==> src/rtl/updown_pkg.sv <==
// Shared encodings for the up/down counter monitor: FSM states, step classes
// and the direction-correctness rule.
package updown_pkg;

   localparam logic [1:0] ST_SYNC    = 2'd0;
   localparam logic [1:0] ST_ACQUIRE = 2'd1;
   localparam logic [1:0] ST_LOCKED  = 2'd2;

   typedef enum logic [1:0] {
      STEP_UP   = 2'd0,
      STEP_DOWN = 2'd1,
      STEP_HOLD = 2'd2,
      STEP_JUMP = 2'd3
   } step_class_e;

   // A step is correct only when it moves one unit in the expected direction.
   function automatic logic is_correct(input step_class_e cls, input logic up_exp);
      return ((cls == STEP_UP) && up_exp) || ((cls == STEP_DOWN) && !up_exp);
   endfunction

endpackage

==> src/rtl/updown_count_monitor_step_classifier.sv <==
// Combinational classifier of one counter step from the modular difference
// between the current and previous count values.
module step_classifier
   import updown_pkg::*;
#(
   parameter int WIDTH = 4
) (
   input  logic [WIDTH-1:0] prev_i,
   input  logic [WIDTH-1:0] count_i,
   output step_class_e      class_o
);

   localparam logic [WIDTH-1:0] ONE  = WIDTH'(1);
   localparam logic [WIDTH-1:0] ONES = {WIDTH{1'b1}};
   localparam logic [WIDTH-1:0] ZERO = {WIDTH{1'b0}};

   logic [WIDTH-1:0] delta_s;

   assign delta_s = count_i - prev_i;

   // Map the modular delta onto the four step classes.
   always_comb begin
      class_o = STEP_JUMP;
      if (delta_s == ONE) begin
         class_o = STEP_UP;
      end else if (delta_s == ONES) begin
         class_o = STEP_DOWN;
      end else if (delta_s == ZERO) begin
         class_o = STEP_HOLD;
      end else begin
         class_o = STEP_JUMP;
      end
   end

endmodule

==> src/rtl/updown_count_monitor.sv <==
// Monitors an observed up/down counter against its commanded direction,
// locking after LOCK_N correct steps and flagging errors and wraps while locked.
module updown_count_monitor
   import updown_pkg::*;
#(
   parameter int WIDTH  = 4,
   parameter int LOCK_N = 2,
   parameter int ERRW   = 8
) (
   input  logic             clk,
   input  logic             reset,
   input  logic             up,
   input  logic [WIDTH-1:0] count,
   output logic             locked,
   output logic             dir,
   output logic             err,
   output logic             wrap,
   output logic [ERRW-1:0]  err_count
);

   localparam int RUNW = $clog2(LOCK_N + 1);
   localparam logic [RUNW-1:0]  RUN_ONE  = RUNW'(1);
   localparam logic [RUNW-1:0]  RUN_LAST = RUNW'(LOCK_N - 1);
   localparam logic [RUNW-1:0]  RUN_ZERO = RUNW'(0);
   localparam logic [WIDTH-1:0] CNT_ONES = {WIDTH{1'b1}};
   localparam logic [WIDTH-1:0] CNT_ZERO = {WIDTH{1'b0}};
   localparam logic [ERRW-1:0]  ERR_MAX  = {ERRW{1'b1}};
   localparam logic [ERRW-1:0]  ERR_ONE  = ERRW'(1);

   logic [1:0]       state_q, state_d;
   logic [WIDTH-1:0] prev_q;
   logic             up_q;
   logic [RUNW-1:0]  run_q, run_d;
   logic             locked_q, dir_q, dir_d, err_q, err_d, wrap_q, wrap_d;
   logic [ERRW-1:0]  err_count_q, err_count_d;
   step_class_e      class_s;
   logic             correct_s, wrap_s;

   step_classifier #(.WIDTH(WIDTH)) u_classifier (
      .prev_i  (prev_q),
      .count_i (count),
      .class_o (class_s)
   );

   // The observed counter reacts one edge late, so up_q is the expectation.
   assign correct_s = is_correct(class_s, up_q);
   assign wrap_s    = ((class_s == STEP_UP)   && (prev_q == CNT_ONES) && (count == CNT_ZERO)) ||
                      ((class_s == STEP_DOWN) && (prev_q == CNT_ZERO) && (count == CNT_ONES));

   // Next-state logic for the lock FSM, run length, pulses and error total.
   always_comb begin
      state_d     = state_q;
      run_d       = run_q;
      dir_d       = dir_q;
      err_d       = 1'b0;
      wrap_d      = 1'b0;
      err_count_d = err_count_q;
      case (state_q)
         ST_SYNC: begin
            state_d = ST_ACQUIRE;
            run_d   = RUN_ZERO;
         end
         ST_ACQUIRE: begin
            if (correct_s && (run_q == RUN_LAST)) begin
               state_d = ST_LOCKED;
               run_d   = RUN_ZERO;
            end else if (correct_s) begin
               run_d = run_q + RUN_ONE;
            end else begin
               run_d = RUN_ZERO;
            end
         end
         ST_LOCKED: begin
            if (correct_s) begin
               wrap_d = wrap_s;
            end else begin
               err_d   = 1'b1;
               state_d = ST_ACQUIRE;
               run_d   = RUN_ZERO;
               if (err_count_q != ERR_MAX) begin
                  err_count_d = err_count_q + ERR_ONE;
               end else begin
                  err_count_d = err_count_q;
               end
            end
         end
         default: begin
            state_d = ST_SYNC;
            run_d   = RUN_ZERO;
         end
      endcase
      // The SYNC sample has no valid predecessor, so it never moves dir.
      if ((state_q != ST_SYNC) && (class_s == STEP_UP)) begin
         dir_d = 1'b1;
      end else if ((state_q != ST_SYNC) && (class_s == STEP_DOWN)) begin
         dir_d = 1'b0;
      end else begin
         dir_d = dir_q;
      end
   end

   // State and output registers with synchronous reset.
   always_ff @(posedge clk) begin
      if (reset) begin
         state_q     <= ST_SYNC;
         prev_q      <= CNT_ZERO;
         up_q        <= 1'b0;
         run_q       <= RUN_ZERO;
         locked_q    <= 1'b0;
         dir_q       <= 1'b0;
         err_q       <= 1'b0;
         wrap_q      <= 1'b0;
         err_count_q <= {ERRW{1'b0}};
      end else begin
         state_q     <= state_d;
         prev_q      <= count;
         up_q        <= up;
         run_q       <= run_d;
         locked_q    <= (state_d == ST_LOCKED);
         dir_q       <= dir_d;
         err_q       <= err_d;
         wrap_q      <= wrap_d;
         err_count_q <= err_count_d;
      end
   end

   assign locked    = locked_q;
   assign dir       = dir_q;
   assign err       = err_q;
   assign wrap      = wrap_q;
   assign err_count = err_count_q;

endmodule

==> config.mk <==
export PLATFORM = asap7
export DESIGN_NAME = updown_count_monitor
export DESIGN_NICKNAME = d
export VERILOG_FILES = /design/src/rtl/updown_pkg.sv /design/src/rtl/updown_count_monitor_step_classifier.sv /design/src/rtl/updown_count_monitor.sv
export SDC_FILE = /design/constraint.sdc
export NUM_CORES = 1
export LEC_CHECK = 0
export CORE_AREA = 1 1 6.1 8.2
export CORNER = BC
export DETAILED_ROUTE_END_ITERATION = 7
export DIE_AREA = 0 0 7.1 9.2
export DONT_BUFFER_PORTS = 1
export GPL_TIMING_DRIVEN = 0
export PLACE_DENSITY_LB_ADDON = 0.05
export SYNTH_ARGS = -nofsm -noshare
export SYNTH_HDL_FRONTEND = slang
export SYNTH_SLANG_ARGS = --single-unit
export TNS_END_PERCENT = 5
==> constraint.sdc <==
# times in ps, capacitances in fF
create_clock -name clk -period 265 [get_ports clk]
set_input_delay 53 -clock clk [delete_from_list [all_inputs] [get_ports clk]]
set_output_delay 53 -clock clk [all_outputs]
set_load 3 [all_outputs]
==> asap7_excerpts/config.mk <==
# Some lines of asap7/config.mk
# The design's config.mk overrides what is set with ?=.
export DONT_USE_CELLS          = *x1p*_ASAP7* *xp*_ASAP7*
export DONT_USE_CELLS          += SDF* ICG*
export IO_PLACER_H             ?= M4
export IO_PLACER_V             ?= M5
export PLACE_DENSITY ?= 0.60
export MIN_ROUTING_LAYER       ?= M2
export MIN_CLK_ROUTING_LAYER   ?= M4
export MAX_ROUTING_LAYER       ?= M7
==> asap7_excerpts/tech.lef <==
# Some lines of asap7/lef/asap7_tech_1x_201209.lef
LAYER M2
  TYPE ROUTING ;
  DIRECTION HORIZONTAL ;
  WIDTH 0.018 ;
  PITCH 0.045 0.036 ;
END M2
LAYER M3
  TYPE ROUTING ;
  DIRECTION VERTICAL ;
  PITCH 0.036 ;
  WIDTH 0.018 ;
END M3
LAYER M4
  TYPE ROUTING ;
  DIRECTION HORIZONTAL ;
  PITCH 0.048 ;
  WIDTH 0.024 ;
END M4
LAYER M5
  TYPE ROUTING ;
  DIRECTION VERTICAL ;
  PITCH 0.048 ;
  WIDTH 0.024 ;
END M5
LAYER M6
  TYPE ROUTING ;
  DIRECTION HORIZONTAL ;
  PITCH 0.064 ;
  WIDTH 0.032 ;
END M6
LAYER M7
  TYPE ROUTING ;
  DIRECTION VERTICAL ;
  PITCH 0.064 ;
  WIDTH 0.032 ;
  TYPE ROUTING ;
  DIRECTION VERTICAL ;
END M7
# Some lines of asap7/lef/asap7sc7p5t_28_R_1x_220121a.lef
SITE asap7sc7p5t
  CLASS CORE ;
  SIZE 0.054 BY 0.270 ;
END asap7sc7p5t
==> asap7_excerpts/setRC.tcl <==
# Some lines of asap7/setRC.tcl
# kohm/um and fF/um, for estimates until the routed wires are extracted.
set_layer_rc -layer M2 -resistance 4.62311E-02 -capacitance 1.84542E-01
set_layer_rc -layer M3 -resistance 3.63251E-02 -capacitance 1.53955E-01
set_layer_rc -layer M4 -resistance 2.03083E-02 -capacitance 1.89434E-01
set_layer_rc -layer M5 -resistance 1.93005E-02 -capacitance 1.71593E-01
set_layer_rc -layer M6 -resistance 1.18619E-02 -capacitance 1.76146E-01
set_layer_rc -layer M7 -resistance 1.25311E-02 -capacitance 1.47030E-01
set_wire_rc -signal -resistance 3.23151E-02 -capacitance 1.73323E-01
set_wire_rc -clock -resistance 5.13971E-02 -capacitance 1.44549E-01
==> asap7_excerpts/cells.lib <==
/* An excerpt, not the whole library; the values are those that the flow read. Cells: for some kinds
   of gate, the type with the most instances after synthesis of run 1. It also covers part of the
   worst setup path after layout of run 1. Some of that path's arcs have their delay table, with
   only the index points near the path's slews and loads. Where several tables fit an arc's edges,
   the slowest sets its delay; tables that set no delay on this path are left out. Units and nominal
   conditions, the same in each file, are given once. Everything else is left out. */
/* asap7/lib/NLDM/asap7sc7p5t_AO_RVT_FF_nldm_211120.lib.gz */
library (asap7sc7p5t_AO_RVT_FF_nldm_211120) {
  delay_model : table_lookup;
  capacitive_load_unit (1,ff);
  leakage_power_unit : "1pW";
  time_unit : "1ps";
  voltage_unit : "1V";
  nom_temperature : 0;
  nom_voltage : 0.77;
  operating_conditions (PVT_0P77V_0C) {
    process : 1;
    temperature : 0;
    voltage : 0.77;
  }
  lu_table_template (delay_template_7x7_x1) {
    variable_1 : input_net_transition;
    variable_2 : total_output_net_capacitance;
  }
  cell (AO21x1_ASAP7_75t_R) {
    area : 0.08748;
    leakage_power () {
      value : 82.0151;
    }
    pin (Y) {
      direction : output;
      function : "(A1 * A2) + (B)";
      timing () {
        related_pin : "B";
        timing_sense : positive_unate;
        timing_type : combinational;
        when : "(!A1 * A2)";
        cell_rise (delay_template_7x7_x1) {
          index_1 ("5, 10");
          index_2 ("5.76, 11.52, 23.04");
          values ( \
            "24.0208, 39.1377, 69.298", \
            "25.4949, 40.6422, 70.8095" \
          );
        }
      }
    }
    pin (A1) {
      direction : input;
      capacitance : 0.620008;
    }
    pin (A2) {
      direction : input;
      capacitance : 0.634173;
    }
    pin (B) {
      direction : input;
      capacitance : 0.634463;
    }
  }
}
/* asap7/lib/NLDM/asap7sc7p5t_INVBUF_RVT_FF_nldm_220122.lib.gz */
library (asap7sc7p5t_INVBUF_RVT_FF_nldm_211120) {
  cell (INVx1_ASAP7_75t_R) {
    area : 0.04374;
    leakage_power () {
      value : 32.6162;
    }
    pin (Y) {
      direction : output;
      function : "!A";
    }
    pin (A) {
      direction : input;
      capacitance : 0.683716;
    }
  }
}
/* asap7/lib/NLDM/asap7sc7p5t_OA_RVT_FF_nldm_211120.lib.gz */
library (asap7sc7p5t_OA_RVT_FF_nldm_211120) {
  lu_table_template (delay_template_7x7_x1) {
    variable_1 : input_net_transition;
    variable_2 : total_output_net_capacitance;
  }
  cell (OA211x2_ASAP7_75t_R) {
    area : 0.11664;
    pin (Y) {
      direction : output;
      function : "(A1 * B * C) + (A2 * B * C)";
      timing () {
        related_pin : "B";
        timing_sense : positive_unate;
        timing_type : combinational;
        when : "(A1 * !A2 * C)";
        cell_rise (delay_template_7x7_x1) {
          index_1 ("5, 10, 20");
          index_2 ("1.44, 2.88");
          values ( \
            "19.9853, 22.859", \
            "21.0047, 23.8775", \
            "23.1398, 26.0131" \
          );
        }
      }
    }
    pin (A1) {
      direction : input;
      capacitance : 0.541166;
    }
    pin (A2) {
      direction : input;
      capacitance : 0.570419;
    }
    pin (B) {
      direction : input;
      capacitance : 0.437017;
    }
    pin (C) {
      direction : input;
      capacitance : 0.447261;
    }
  }
}
/* asap7/lib/NLDM/asap7sc7p5t_SIMPLE_RVT_FF_nldm_211120.lib.gz */
library (asap7sc7p5t_SIMPLE_RVT_FF_nldm_250407) {
  lu_table_template (delay_template_7x7) {
    variable_1 : input_net_transition;
    variable_2 : total_output_net_capacitance;
  }
  cell (AND2x2_ASAP7_75t_R) {
    area : 0.08748;
    pin (Y) {
      direction : output;
      function : "(A * B)";
      timing () {
        related_pin : "B";
        timing_sense : positive_unate;
        timing_type : combinational;
        cell_rise (delay_template_7x7) {
          index_1 ("40, 80");
          index_2 ("1.44, 2.88");
          values ( \
            "22.2, 24.7497", \
            "26.787, 29.3834" \
          );
        }
      }
    }
    pin (A) {
      direction : input;
      capacitance : 0.565527;
    }
    pin (B) {
      direction : input;
      capacitance : 0.577011;
    }
  }
  cell (AND3x1_ASAP7_75t_R) {
    area : 0.08748;
    cell_leakage_power : 64.4823;
    leakage_power () {
      value : 64.4823;
    }
    pin (Y) {
      direction : output;
      function : "(A * B * C)";
    }
    pin (A) {
      direction : input;
      capacitance : 0.653322;
    }
    pin (B) {
      direction : input;
      capacitance : 0.612447;
    }
    pin (C) {
      direction : input;
      capacitance : 0.645417;
    }
  }
  cell (FAx1_ASAP7_75t_R) {
    area : 0.20412;
    pin (CON) {
      direction : output;
      function : "(!A * !B) + (!A * !CI) + (!B * !CI)";
      timing () {
        related_pin : "A";
        timing_sense : negative_unate;
        timing_type : combinational;
        when : "(B * !CI)";
        cell_rise (delay_template_7x7) {
          index_1 ("5, 10, 20");
          index_2 ("1.44, 2.88");
          values ( \
            "17.826, 25.3027", \
            "19.193, 26.6919", \
            "21.6702, 29.188" \
          );
        }
      }
    }
    pin (SN) {
      direction : output;
      function : "(A * B * !CI) + (A * !B * CI) + (!A * B * CI) + (!A * !B * !CI)";
    }
    pin (A) {
      direction : input;
      capacitance : 2.04328;
    }
    pin (B) {
      direction : input;
      capacitance : 2.24198;
    }
    pin (CI) {
      direction : input;
      capacitance : 1.65129;
    }
  }
  cell (OR2x2_ASAP7_75t_R) {
    area : 0.08748;
    pin (Y) {
      direction : output;
      function : "(A) + (B)";
      timing () {
        related_pin : "A";
        timing_sense : positive_unate;
        timing_type : combinational;
        cell_fall (delay_template_7x7) {
          index_1 ("5, 10, 20");
          index_2 ("1.44, 2.88");
          values ( \
            "16.6202, 19.0773", \
            "17.8061, 20.2612", \
            "20.041, 22.4971" \
          );
        }
      }
    }
    pin (A) {
      direction : input;
      capacitance : 0.574119;
    }
    pin (B) {
      direction : input;
      capacitance : 0.572042;
    }
  }
  cell (XNOR2x1_ASAP7_75t_R) {
    area : 0.17496;
    pin (Y) {
      direction : output;
      function : "(A * B) + (!A * !B)";
      timing () {
        related_pin : "B";
        timing_sense : positive_unate;
        timing_type : combinational;
        when : "A";
        cell_rise (delay_template_7x7) {
          index_1 ("20, 40, 80");
          index_2 ("0.72, 1.44");
          values ( \
            "16.9695, 18.4264", \
            "19.5197, 21.0044", \
            "23.2016, 24.7284" \
          );
        }
      }
    }
    pin (A) {
      direction : input;
      capacitance : 1.68122;
    }
    pin (B) {
      direction : input;
      capacitance : 1.69924;
    }
  }
}
/* asap7/lib/NLDM/asap7sc7p5t_SEQ_RVT_FF_nldm_220123.lib */
library (asap7sc7p5t_SEQ_RVT_FF_nldm_220123) {
  lu_table_template (delay_template_7x7) {
    variable_1 : input_net_transition;
    variable_2 : total_output_net_capacitance;
  }
  cell (DFFHQNx1_ASAP7_75t_R) {
    area : 0.2916;
    leakage_power () {
      value : 150.698;
    }
    pin (QN) {
      direction : output;
      function : "IQN";
    }
    pin (CLK) {
      direction : input;
      capacitance : 0.52201;
    }
    pin (D) {
      direction : input;
      capacitance : 0.62135;
    }
    ff (IQN,IQNN) {
      clocked_on : "CLK";
      next_state : "!D";
    }
  }
  cell (DFFHQNx2_ASAP7_75t_R) {
    area : 0.30618;
    pin (QN) {
      direction : output;
      function : "IQN";
      timing () {
        related_pin : "CLK";
        timing_sense : non_unate;
        timing_type : rising_edge;
        cell_fall (delay_template_7x7) {
          index_1 ("20, 40, 80");
          index_2 ("1.44, 2.88");
          values ( \
            "44.188, 48.2708", \
            "48.1432, 52.2227", \
            "53.3144, 57.3981" \
          );
        }
      }
    }
    pin (CLK) {
      direction : input;
      capacitance : 0.521959;
    }
    pin (D) {
      direction : input;
      capacitance : 0.621553;
    }
    ff (IQN,IQNN) {
      clocked_on : "CLK";
      next_state : "!D";
    }
  }
}
## Word-level counts from Yosys, hierarchy flattened

Index checks and enable logic that the tools add are counted.

| operators by class | value |
|---|---|
| add/sub/neg operators | 3 |
| equality and inequality tests | 11 |
| mux-type cells | 13 |
| bitwise logic cells | 2 |
| reductions and logical operators | 22 |

Operators with widths:

| kind | number |
|---|---|
| $mux 2 | 7 |
| $eq 4x4->1 const B | 3 |
| $logic_not 4->1 | 3 |
| $logic_and 1x1->1 | 9 |
| $add 8x1->8 const B | 1 |
| $ne 8x8->1 const B | 1 |
| $eq 2x1->1 const B | 3 |
| $pmux 2 s3 | 1 |
| $eq 2x2->1 const B | 2 |
| $eq 4x1->1 const B | 1 |
| $logic_not 2->1 | 2 |
| $mux 1 | 4 |
| $pmux 2 s2 | 1 |
| $reduce_bool 2->1 | 2 |
| $sub 4x4->4 | 1 |
| $reduce_and 3->1 | 1 |
| $reduce_or 3->1 | 1 |
| $add 2x1->2 const B | 1 |
| $logic_or 1x1->1 | 2 |
| $ne 2x2->1 const B | 1 |
| $not 1->1 | 2 |
| $reduce_or 2->1 | 1 |
| $logic_not 1->1 | 1 |

| word-level totals | value |
|---|---|
| flip-flop bits (word level) | 21 |
| input port bits | 7 |
| output and inout bits | 12 |
| word-level logic and storage cells | 60 |

## Logic depth before layout (Yosys ltp)

Gate-level depths: netlist of run 1.

| logic depth | value |
|---|---|
| depth in word-level cells | 12 |
| mapped depth | 9 |
| mapped depth without buffers | 9 |

## Cells and area by module

From an unflattened synthesis of run 1, not the netlist that was laid out.

| second synthesis, totals | value |
|---|---|
| cells, all modules | 126 |
| area, all modules | 15.921 µm² |

Modules (own cells, without submodules):

| module | instances | cells each | area each (µm²) | seq. area each (µm²) |
|---|---|---|---|---|
| updown_count_monitor | 1 | 106 | 13.603 | 5.832 |
| step_classifier | 1 | 20 | 2.318 | 0.000 |

## Worst setup path after synthesis of run 1

Ideal clock, no wire load.

| timing path | value |
|---|---|
| path kind | in2reg |
| from | in count[0] |
| to | reg run_q[1] |
| library setup time | 15.2 ps |
| arrival time | 237.3 ps |
| data required time | 249.8 ps |
| slack | 12.5 ps |
| stages on the path | 9 |
| path buffers | 0 |
| cells stage by stage | OR2x2 FAx1 XNOR2x1 XNOR2x2 AND4x1 AND2x4 AO21x1 AND2x2 OA211x2 |

| on the way | value |
|---|---|
| longest elaborated chain between the ends | 11 |
| elaborated cells on any way between the ends | 17 |
| classes of those cells | add/sub (1); eq/ne (4); mux (6); reduce/logical (6) |

RTL lines:

| element | line | text |
|---|---|---|
| start: declaration | updown_count_monitor.sv:13 | `input logic [WIDTH-1:0] count,` |
| $sub 4x4->4 (*) | updown_count_monitor_step_classifier.sv:19 | `assign delta_s = count_i - prev_i;` |
| $logic_not 4->1 | updown_count_monitor_step_classifier.sv:28 | `end else if (delta_s == ZERO) begin` |
| $mux 1 | updown_count_monitor_step_classifier.sv:28 |  |
| $mux 2 | updown_count_monitor_step_classifier.sv:26 | `end else if (delta_s == ONES) begin` |
| $mux 2 (*) | updown_count_monitor_step_classifier.sv:24 | `if (delta_s == ONE) begin` |
| $eq 2x1->1 or $logic_not 2->1 (tied branches) | updown_pkg.sv:18 | `return ((cls == STEP_UP) && up_exp) \|\| ((cls == STEP_DOWN) && !up_exp);` |
| $logic_and 1x1->1 | updown_pkg.sv:18 |  |
| $logic_or 1x1->1 (*) | updown_pkg.sv:18 |  |
| $mux 2 or $logic_and 1x1->1 (tied branches) | updown_count_monitor.sv:67, updown_count_monitor.sv:64 |  |
| $mux 2 | updown_count_monitor.sv:64 | `if (correct_s && (run_q == RUN_LAST)) begin` |
| $pmux 2 s2 | updown_count_monitor.sv:58 | `case (state_q)` |
| end signal: assignment | updown_count_monitor.sv:118 | `run_q <= run_d;` |
| end: declaration | updown_count_monitor.sv:33 | `logic [RUNW-1:0] run_q, run_d;` |

Mark *: on every way between the ends. The rest lies on a longest branch, timed or not.
A chain may end at the register's enable or synchronous reset.

## Worst setup path after layout of run 1

| timing path | value |
|---|---|
| from | reg prev_q[0] |
| to | reg run_q[1] |

| on the way | value |
|---|---|
| longest elaborated chain between the ends | 11 |
| elaborated cells on any way between the ends | 17 |
| classes of those cells | add/sub (1); eq/ne (4); mux (6); reduce/logical (6) |

RTL lines:

| element | line | text |
|---|---|---|
| start: declaration | updown_count_monitor.sv:31 | `logic [WIDTH-1:0] prev_q;` |
| start signal: assignment | updown_count_monitor.sv:116 | `prev_q <= count;` |
| $sub 4x4->4 (*) | updown_count_monitor_step_classifier.sv:19 |  |
| $logic_not 4->1 | updown_count_monitor_step_classifier.sv:28 |  |
| $mux 1 | updown_count_monitor_step_classifier.sv:28 |  |
| $mux 2 | updown_count_monitor_step_classifier.sv:26 |  |
| $mux 2 (*) | updown_count_monitor_step_classifier.sv:24 |  |
| $eq 2x1->1 or $logic_not 2->1 (tied branches) | updown_pkg.sv:18 |  |
| $logic_and 1x1->1 | updown_pkg.sv:18 |  |
| $logic_or 1x1->1 (*) | updown_pkg.sv:18 |  |
| $mux 2 or $logic_and 1x1->1 (tied branches) | updown_count_monitor.sv:67, updown_count_monitor.sv:64 |  |
| $mux 2 | updown_count_monitor.sv:64 |  |
| $pmux 2 s2 | updown_count_monitor.sv:58 |  |

Marks and branches as above.

## Use of the excerpt's cells after synthesis of run 1

Instances and area:

| library cell | number | total area (µm²) |
|---|---|---|
| INVx1 | 21 | 0.919 |
| DFFHQNx1 | 20 | 5.832 |
| AND3x1 | 9 | 0.787 |
| AO21x1 | 9 | 0.787 |
| AND2x2 | 8 | 0.700 |
| OA211x2 | 4 | 0.467 |
| FAx1 | 1 | 0.204 |
| XNOR2x1 | 1 | 0.175 |
| OR2x2 | 1 | 0.087 |
| other types (22) | 43 | 5.176 |
| total | 117 | 15.134 |

## Worst setup path after layout of run 1, arc by arc

With extracted wires. A load is pins plus wire; the timer also models wire resistance, so a delay can differ from the table's value at that load.

| start of the path | value |
|---|---|
| path kind | reg2reg |
| launch clock arrival | 35.0 ps |

Arc by arc:

| library cell | arc | edge in and out | wire delay to the input (ps) | input slew (ps) | fanout | output load (fF) | arc delay (ps) |
|---|---|---|---|---|---|---|---|
| DFFHQNx2 | CLK -> QN | rise -> fall | 0.0 | 27.1 | 2 | 1.36 | 45.3 |
| OR2x2 | A -> Y | fall -> fall | 0.1 | 15.7 | 1 | 2.11 | 20.2 |
| FAx1 | A -> CON | fall -> rise | 0.1 | 9.9 | 1 | 1.74 | 20.7 |
| XNOR2x1 | B -> Y | rise -> rise | 0.1 | 37.9 | 1 | 1.07 | 20.0 |
| XNOR2x2 | B -> Y | rise -> rise | 0.1 | 16.9 | 3 | 2.43 | 25.1 |
| AND4x1 | C -> Y | rise -> rise | 0.1 | 12.3 | 2 | 1.90 | 26.7 |
| AND2x4 | B -> Y | rise -> rise | 0.2 | 18.3 | 2 | 2.00 | 16.8 |
| AO21x1 | B -> Y | rise -> rise | 0.1 | 7.2 | 7 | 6.22 | 25.6 |
| AND2x2 | B -> Y | rise -> rise | 0.5 | 41.0 | 3 | 1.96 | 23.2 |
| OA211x2 | B -> Y | rise -> rise | 0.2 | 10.8 | 1 | 0.83 | 19.9 |

| at the end point | value |
|---|---|
| arrival time | 280.0 ps |
| data required time | 293.5 ps |
| slack | 13.5 ps |

==> flow_summary.toml, run 1 <==
[grt]
grt_pass1_wl_um = 452
grt_overflow = 0
grt_usage = 0.0532
grt_start_max_net_pins = 13
grt_pass1_vias = 1040

[clock_tree]
root_buffer = "BUFx2"
cts.sinks = 20
clk_pin_slew_ps = 27
clkLatencyLatePin_ps = 35
cts_buffer_depth = 2
cts_tree = "done"
cts_buffers = 3
cts_max_level = 1

[power_and_ir_drop]
p_clk_frac = 0.277
cellPowerDensity_nw_per_um2 = 12000
power.share.combinational = 0.151
p_leak_nw = 10.1
p_seq_frac = 0.572
p_sw_uw = 57.6
p_int_uw = 147
swShare = 0.281
ir_drop_uv = 3180

[route]
drc = 0
wire_per_inst_um = 1.52
post_drt_via_cell_ratio = 5.93
drt_pass1_iterations = 2
vias = 1031
initialDrtViolationCount = 5
drtAntennaViolNets = 0
wirelength_um = 265

[synth]
synthesis.nets = 125
yosys_register_bits = 20
synth_top_cell_area_share = 0.385
ys_warn_count = 1
synth_area_leaders = "DFFHQNx1 39%, INVx1 6.1%, AND3x1 5.2%, AO21x1 5.2%, AND2x2 4.6%"
yosysSeqAreaShare = 0.385
synth_cells = 117
ys_types = 31
netlist_area_um2 = 15.1
syn_avg_cell_area_um2 = 0.129
synth_top_area_cell = "DFFHQNx1"

[worst_setup_path]
critPathTopFamily = "simple AND/OR/NAND/NOR gates"
reg2reg_slack_ps = 13
arrival_ps = 280
setup.worst_path.start_class = "flip-flop"
cp_cell_sequence = "OR2x2 -> FAx1 -> XNOR2x1 -> XNOR2x2 -> AND4x1 -> AND2x4 -> AO21x1 -> AND2x2 -> OA211x2"
timing.rr.end = "run_q[1]"
critPathMaxStageDelay_ps = 45
rr_worst_depth = 9
critPathRequiredTime_ps = 293
crit_path_top_delay_cell = "DFFHQNx2"
worstReg2RegStart = "prev_q[0]"
cp_num_buf_inv = 0
critPathKind = "reg -> reg"
crit_path_end_kind = "flip-flop"
crit_fanout = 7

[floorplanning]
fp.dieH_um = 9.20
core_area_um2 = 35.3
die_area_um2 = 65.3
fp.dieW_um = 7.10
ios = 19
core.rowCount = 26
initial_core_util = 0.429

[sta]
fin_skew_ps = 3.06
worst_slack_ps = 13.5
hold_slack_ps = 8.51
timing_worst_slew_pin_value_ps = 52.4
rsz0062_at_grt = "no"
max_clock_freq_ghz = 3.98
maxSlewViolCount = 0
finalCritPeriodShare = 0.949
period_minus_slack_ps = 252
hold_viol_final = 0
max_slew_margin = 0.836
finalSetupViolations = 0

[job]
cap_violations = 0

[placed_design]
place.gp.congestion = 0.512
io_buffer_count = 0
dp_worst_setup_slack_ps = -1.29
dp_hpwl_um = 208

[worst_hold_path]
hold_class = "in -> reg"
min_from = "reset"
worstHoldEndpoint = "err_count[3]"
hold_depth = 1

[final_layout]
area_growth_pct = 12.6
drive_gt1_frac = 0.279
fin_nets = 131
n_antenna_cell = 0

[status]
status = "complete, no violations"
worst reg2reg max path, stage by stage, from the launching register on:
cell      delay, ps
DFFHQNx2         45
OR2x2            20
FAx1             21
XNOR2x1          20
XNOR2x2          25
AND4x1           27
AND2x4           17
AO21x1           26
AND2x2           24
OA211x2          20
power groups by stage:
stage	combinational (mW)	sequential (mW)	clock, mW
after floorplan	0.0279	0.122	0
after global placement	0.0301	0.122	0
after detailed placement	0.0303	0.122	0
after CTS	0.0313	0.117	0.0584
after global routing	0.0326	0.117	0.0609
final	0.0310	0.117	0.0567
state kept, by name (all words and copies together) (netlist names):
name	flops
prev_q	4
state_q	2
err	1
err_count	8
up_q	1
run_q	2
dir	1
wrap	1
cell families (layout without fill, tap and decap cells):
| group | count (synthesis) | after routing | synth area share |
|---|---|---|---|
| buf+inv | 22 | 27 | 0.0655 |
| simple gates | 43 | 43 | 0.273 |
| compound gates | 25 | 25 | 0.198 |
| fa+ha+maj | 1 | 1 | 0.0135 |
| xor+xnor | 6 | 6 | 0.0645 |
| flops | 20 | 20 | 0.385 |
cells in the mapped netlist:
| cell type | count |
|---|---|
| AND2x2 | 8 |
| AND2x4 | 1 |
| AND3x1 | 9 |
| AND3x2 | 1 |
| AND4x1 | 4 |
| AND5x1 | 1 |
| AO21x1 | 9 |
| AO32x2 | 1 |
| AO33x2 | 1 |
| AOI211x1 | 1 |
| AOI21x1 | 2 |
| AOI221x1 | 2 |
| BUFx2 | 1 |
| DFFHQNx1 | 20 |
| FAx1 | 1 |
| INVx1 | 21 |
| NAND2x1 | 3 |
| NOR2x1 | 1 |
| NOR3x1 | 1 |
| OA211x2 | 4 |
| OA21x2 | 3 |
| OA221x2 | 1 |
| OAI21x1 | 1 |
| OR2x2 | 1 |
| OR3x1 | 7 |
| OR4x1 | 3 |
| OR4x2 | 1 |
| OR5x1 | 2 |
| XNOR2x1 | 1 |
| XNOR2x2 | 4 |
| XOR2x2 | 1 |
cell usage in the layout (no fill, tap or decap):
| cell type | synthesis | routed |
|---|---|---|
| OR4x1 | 3 | 3 |
| OR2x2 | 1 | 1 |
| NAND2x1 | 3 | 3 |
| FAx1 | 1 | 1 |
| NOR3x1 | 1 | 1 |
| AND5x1 | 1 | 1 |
| XOR2x2 | 1 | 1 |
| BUFx2 | 1 | 4 |
| AOI221x1 | 2 | 2 |
| AO32x2 | 1 | 1 |
| OA21x2 | 3 | 3 |
| OA211x2 | 4 | 4 |
| INVx1 | 21 | 21 |
| BUFx3 | 0 | 1 |
| NOR2x1 | 1 | 1 |
| AOI211x1 | 1 | 1 |
| OR4x2 | 1 | 1 |
| OAI21x1 | 1 | 1 |
| AND3x2 | 1 | 1 |
| AO33x2 | 1 | 1 |
| AND3x1 | 9 | 9 |
| AND2x2 | 8 | 8 |
| DFFHQNx2 | 0 | 1 |
| DFFHQNx1 | 20 | 19 |
| AO21x1 | 9 | 9 |
| OR5x1 | 2 | 2 |
| AOI21x1 | 2 | 2 |
| OA221x2 | 1 | 1 |
| AND4x1 | 4 | 4 |
| XNOR2x1 | 1 | 1 |
| OR3x1 | 7 | 7 |
| AND2x4 | 1 | 1 |
| INVx3 | 0 | 1 |
| XNOR2x2 | 4 | 4 |
metrics by stage:
step / util / setup TNS [ps] / total power [mW] / cells / cell area [um2]
after floorplan: - / 0 / 0.149 / 117 / 15.1
after global placement: 0.472 / -0.417 / 0.152 / 169 / 16.7
after global routing: 0.483 / 0 / 0.211 / 174 / 17.0
after CTS: 0.483 / 0 / 0.207 / 174 / 17.0
final: 0.483 / 0 / 0.205 / 174 / 17.0
after detailed placement: 0.472 / -2.34 / 0.152 / 169 / 16.7
worst max path at each step:
stage / from / end / slack [ps] / cells after the start
final: prev_q[0] / run_q[1] / 13 / 9
after global routing: prev_q[0] / err_count[7] / 4 / 9
after CTS: prev_q[0] / run_q[1] / 12 / 9
after detailed placement: prev_q[0] / err_count[7] / -1 / 9
after global placement: prev_q[0] / err_count[7] / -0.3 / 9
after floorplan: count[0] / run_q[1] / 13 / 9
what timing repair did:
action	CTS	global route
gates resized for setup	1	0
setup endpoints to repair	1	0
setup buffers	1	0
hold buffers	0	0
area by class of cell:
cell class	instances	area (um2)
multi-input combinational	75	8.31
tap	52	1.52
timing repair buffer	1	0.0875
buffer	1	0.0729
clock inverter	1	0.0729
fill	197	18.2
sequential	20	5.85
clock buffer	3	0.219
inverter	21	0.919
metal layers:
metal / routed length [um] / track usage
M4: 24 / 0.0238
M5: 11 / 0.0257
M2: 93 / 0.101
M7: 0 / 0
M6: 0 / 0
M3: 135 / 0.108
Power figures use the tool's default switching activity.
==> inputs of run 2 (changes only) <==
==> constraint.sdc (replaced) <==
# times in ps, capacitances in fF
create_clock -name clk -period 265 [get_ports clk]
set_input_delay 13.25 -clock clk [delete_from_list [all_inputs] [get_ports clk]]
set_output_delay 13.25 -clock clk [all_outputs]
set_load 3 [all_outputs]
==> run 2 against run 1 <==
Against the previous run: critical path depth unchanged; sequential share of layout area down 2.6 points; final area rose by 8.1%; clock power hardly changed; largest cell class unchanged; sequential cell count unchanged; via count up 6.6%; register-to-register slack is essentially flat; count of clock-buffer cells in the layout stayed put; clock skew hardly changed; die area unchanged; largest power group unchanged; utilization increased by 3.9 points; critical endpoint unchanged.
==> flow_summary.toml, run 2 (same netlist as run 1, synthesis figures left out) <==
[placed_design]
place_area_um2 = 16.7
dp_hpwl_um = 208
place.gp.congestion = 0.512
dp_worst_setup_slack_ps = -1.29
io_buffer_count = 0

[final_layout]
regArea_um2 = 5.85
fin_nets = 150
nFillCells = 194
drive_gt1_frac = 0.376
layout_commonest_cell = "BUFx2"
area_growth_pct = 21.8
largest_reg_flops = 8
final_cell_area_um2 = 18.4
multi_input_area_um2 = 8.31
n_antenna_cell = 0
mostFrequentLayoutCells = "23 x BUFx2, 21 x INVx1, 19 x DFFHQNx1, 9 x AND3x1, 9 x AO21x1"

[power_and_ir_drop]
swShare = 0.281
p_int_uw = 152
p_sw_uw = 59.3
ir_drop_uv = 3190
cellPowerDensity_nw_per_um2 = 11400
p_seq_frac = 0.555
p_clk_frac = 0.269
p_leak_nw = 11.0
power.share.combinational = 0.176

[route]
wl_m3_um = 145
post_drt_via_cell_ratio = 5.69
wl_m2_um = 98
vias = 1099
drtAntennaViolNets = 0
wirelength_um = 278
drc = 0
drt_pass1_iterations = 2
wire_per_inst_um = 1.44
m4_length_um = 23
initialDrtViolationCount = 16

[floorplanning]
core_area_um2 = 35.3
die_area_um2 = 65.3
initial_core_util = 0.429
fp.dieH_um = 9.20
core.rowCount = 26
ios = 19
fp.dieW_um = 7.10

[sta]
finalSetupViolations = 0
rsz0062_at_grt = "no"
worst_slack_ps = 13.7
hold_viol_final = 0
timing_worst_slew_pin_value_ps = 52.4
fin_skew_ps = 3.06
hold_slack_ps = 6.80
period_minus_slack_ps = 251
maxSlewViolCount = 0
finalCritPeriodShare = 0.948
max_slew_margin = 0.836
max_clock_freq_ghz = 3.98

[worst_hold_path]
hold_class = "in -> reg"

[worst_setup_path]
cp_cell_sequence = "OR2x2 -> FAx1 -> XNOR2x1 -> XNOR2x2 -> AND4x1 -> AND2x4 -> AO21x1 -> AND2x2 -> OA211x2"
arrival_ps = 280
setup.worst_path.start_class = "flip-flop"
crit_path_top_delay_cell = "DFFHQNx2"
crit_fanout = 7
critPathKind = "reg -> reg"
crit_path_end_kind = "flip-flop"
critPathRequiredTime_ps = 293
critPathMaxStageDelay_ps = 45

[clock_tree]
clk_pin_slew_ps = 27
cts_tree = "done"
clkLatencyLatePin_ps = 35
cts_buffer_depth = 2
cts.sinks = 20
cts_buffers = 3
root_buffer = "BUFx2"
cts_max_level = 1

[status]
status = "complete, no violations"

[grt]
grt_pass1_wl_um = 473
grt_overflow = 0
grt_pass1_vias = 1096
grt_usage = 0.0554
grt_start_max_net_pins = 13

[job]
cap_violations = 0
[run 2: cell count changes in the layout (fill, tap and decap cells not counted), sizes merged]
cell / change
BUF: +19
[run 2: area by class of cell]
cell class              instances  area share
multi-input cells              75       0.451
flip-flops and latches         20       0.317
well taps                      52      0.0823
repair buffers                 20      0.0799
inverters                      21      0.0498
clock buffers                   3      0.0119
clock inverters                 1     0.00396
plain buffers                   1     0.00396
[run 2: what timing repair did]
action | CTS | global route
hold buffers | 19 | 0
resized for setup | 1 | 0
endpoints found under the hold margin | 11 | 0
setup buffers | 1 | 0
setup endpoints to repair | 1 | 0
[run 2: power groups by stage]
| stage | logic [mW] | registers [mW] | clock network, mW |
|---|---|---|---|
| 2_1_floorplan | 0.0279 | 0.122 | 0 |
| 3_3_place_gp | 0.0301 | 0.122 | 0 |
| 3_5_place_dp | 0.0303 | 0.122 | 0 |
| 4_1_cts | 0.0374 | 0.117 | 0.0584 |
| 5_1_grt | 0.0389 | 0.117 | 0.0609 |
| 6_report | 0.0371 | 0.117 | 0.0567 |
[run 2: final timing paths]
check                     from            to  slack, ps  cells past startpoint
hold / removal           reset  err_count[0]          7                      4
hold reg to reg   err_count[6]  err_count[6]         46                      1
setup reg to reg     prev_q[0]      run_q[1]         14                      9
setup / recovery     prev_q[0]      run_q[1]         14                      9
[run 2: worst max-delay path: cells and delay by family, from the launching register on]
family	cells	cell delay, ps
and+or+nand+nor	4	87
xor gates and xnor gates	2	45
adders and majority gates	1	21
AOI/OAI and AO/OA	2	45
DFF	1	45
[run 2: metrics by stage]
| stage | TNS, ps | power [mW] | utilization | cells |
|---|---|---|---|---|
| after detailed placement | -2.34 | 0.152 | 0.472 | 169 |
| final | 0 | 0.211 | 0.523 | 193 |
| after global placement | -0.417 | 0.152 | 0.472 | 169 |
| after global routing | 0 | 0.217 | 0.523 | 193 |
| after CTS | 0 | 0.213 | 0.523 | 193 |
| after floorplan | 0 | 0.149 | - | 117 |
[run 2: per-layer routing]
metal / vias to the layer above / track usage / share of wire
M1: 458 / - / -
M2: 583 / 0.105 / 0.35
M3: 47 / 0.115 / 0.52
M4: 11 / 0.0231 / 0.083
M5: 0 / 0.0257 / 0.040
M6: 0 / 0 / 0
M7: - / 0 / 0
==> inputs of run 3 (changes only) <==
- clock period: 265 -> 220 ps (I/O delays scaled with it)
==> run 3 against run 2 <==
Against the previous run: the flow now finishes with violations (negative setup slack); register-to-register slack got worse by 36 ps; final area rose by 1.3%; hold slack got worse by 3.7 ps; critical endpoint is now err_count[7]; critical path type unchanged; setup slack got worse by 36 ps; largest cell class unchanged; wire length rose by 1.1%; sequential cell count did not move; count of clock-buffer cells in the layout rose by 1; cell count rose by 1.0%; sequential power rose by 21%; maximum frequency rose by 3.8%; non-clock buffer count rose by 2; first-iteration DRC count rose by 44%.
==> flow_summary.toml, run 3 (same netlist as run 1, synthesis figures left out) <==
[clock_tree]
clkLatencyLatePin_ps = 35
root_buffer = "BUFx2"
cts_max_level = 1
cts_buffers = 3
clk_pin_slew_ps = 28
cts_buffer_depth = 2
cts_tree = "done"
cts.sinks = 20

[final_layout]
nFillCells = 193
drive_gt1_frac = 0.392
area_growth_pct = 23.3
final_cell_area_um2 = 18.7
multi_input_area_um2 = 8.33
largest_reg_flops = 8
fin_nets = 152
mostFrequentLayoutCells = "23 x BUFx2, 21 x INVx1, 19 x DFFHQNx1, 9 x AND3x1"
stdcell_count = 195
n_antenna_cell = 0
regArea_um2 = 5.85
layout_commonest_cell = "BUFx2"

[power_and_ir_drop]
ir_drop_uv = 3500
swShare = 0.268
p_sw_uw = 70.8
p_leak_nw = 11.2
power.share.combinational = 0.181
p_clk_frac = 0.285
cellPowerDensity_nw_per_um2 = 14100
p_int_uw = 193
p_seq_frac = 0.534

[grt]
grt_pass1_vias = 1076
grt_pass1_wl_um = 461
grt_overflow = 0
grt_usage = 0.0553
grt_start_max_net_pins = 12

[worst_setup_path]
setup.worst_path.start_class = "flip-flop"
critPathKind = "reg -> reg"
reg2reg_slack_ps = -22
arrival_ps = 269
crit_fanout = 8
crit_path_end_kind = "flip-flop"
critPathRequiredTime_ps = 247

[route]
post_drt_via_cell_ratio = 5.71
drtAntennaViolNets = 0
drt_pass1_iterations = 3
vias = 1113
wirelength_um = 281
initialDrtViolationCount = 23
wire_per_inst_um = 1.44
drc = 0

[sta]
max_slew_margin = 0.861
period_minus_slack_ps = 242
rsz0062_at_grt = "yes"
hold_viol_final = 0
timing_worst_slew_pin_value_ps = 44.6
fin_skew_ps = 3.23
finalSetupViolations = 14
maxSlewViolCount = 0
setup_tns_ps = -187
finalCritPeriodShare = 1.10
max_clock_freq_ghz = 4.13
worst_slack_ps = -22.1
hold_slack_ps = 3.15

[floorplanning]
ios = 19
fp.dieW_um = 7.10
fp.dieH_um = 9.20
initial_core_util = 0.429
die_area_um2 = 65.3
core.rowCount = 26
core_area_um2 = 35.3

[status]
violations = "negative setup slack"
status = "finished, violations left"

[placed_design]
io_buffer_count = 0
place.gp.congestion = 0.512
dp_hpwl_um = 209
place_area_um2 = 16.7
dp_cells = 169
dp_worst_setup_slack_ps = -44.8

[job]
cap_violations = 0

[worst_hold_path]
hold_class = "in -> reg"
[run 3: cell count changes in the layout (fill, tap and decap cells not counted), sizes merged]
| cell | previous run | this run |
|---|---|---|
| INV | 22 | 21 |
| BUF | 24 | 27 |
[run 3: final timing paths]
path | start | end | depth (start not counted)
setup / recovery | prev_q[0] | err_count[7] | 9
setup reg to reg | prev_q[0] | err_count[7] | 9
hold reg to reg | err_count[0] | err_count[0] | 1
hold / removal | reset | err_count[0] | 4
[run 3: stage by stage]
| stage | utilization | power, mW |
|---|---|---|
| final | 0.529 | 0.264 |
| after floorplan | - | 0.180 |
| after global routing | 0.529 | 0.270 |
| after CTS | 0.529 | 0.264 |
| after detailed placement | 0.473 | 0.183 |
| after global placement | 0.473 | 0.183 |
[run 3: routing by layer]
layer / global-route usage / up-vias / part of all wire / wire (um)
M6: 0 / 0 / 0 / 0
M1: - / 462 / - / -
M3: 0.116 / 60 / 0.51 / 144
M5: 0.0213 / 0 / 0.032 / 9
M4: 0.0206 / 10 / 0.089 / 25
M7: 0 / - / 0 / 0
M2: 0.109 / 581 / 0.37 / 103
[run 3: worst max-delay path: stages, from the launching register on]
cell,delay [ps]
DFFHQNx2,46
OR2x2,20
FAx1,20
XNOR2x1,20
XNOR2x2,29
AND4x1,15
AND2x4,15
AOI21x1,23
AND3x2,25
AO32x2,20
[run 3: power groups by stage]
stage	sequential (mW)	clock, mW	combinational, mW
3_5_place_dp	0.147	0	0.0366
4_1_cts	0.141	0.0753	0.0477
2_1_floorplan	0.146	0	0.0337
6_report	0.141	0.0752	0.0477
5_1_grt	0.141	0.0786	0.0499
3_3_place_gp	0.147	0	0.0365
[run 3: timing repair]
action,in CTS,in global routing
endpoints found under the setup margin,14,14
pin swaps,9,3
gates resized for setup,1,0
setup buffers,3,0
hold buffers,19,0
hold endpoints to repair,11,0
cloned,0,0
[run 3: layout make-up]
cell class,instances,area share
clock buffer,4,0.0180
timing repair buffer,22,0.0883
multi-input combinational,75,0.446
buffer,1,0.00391
sequential,20,0.313
tap,52,0.0812
inverter,21,0.0492
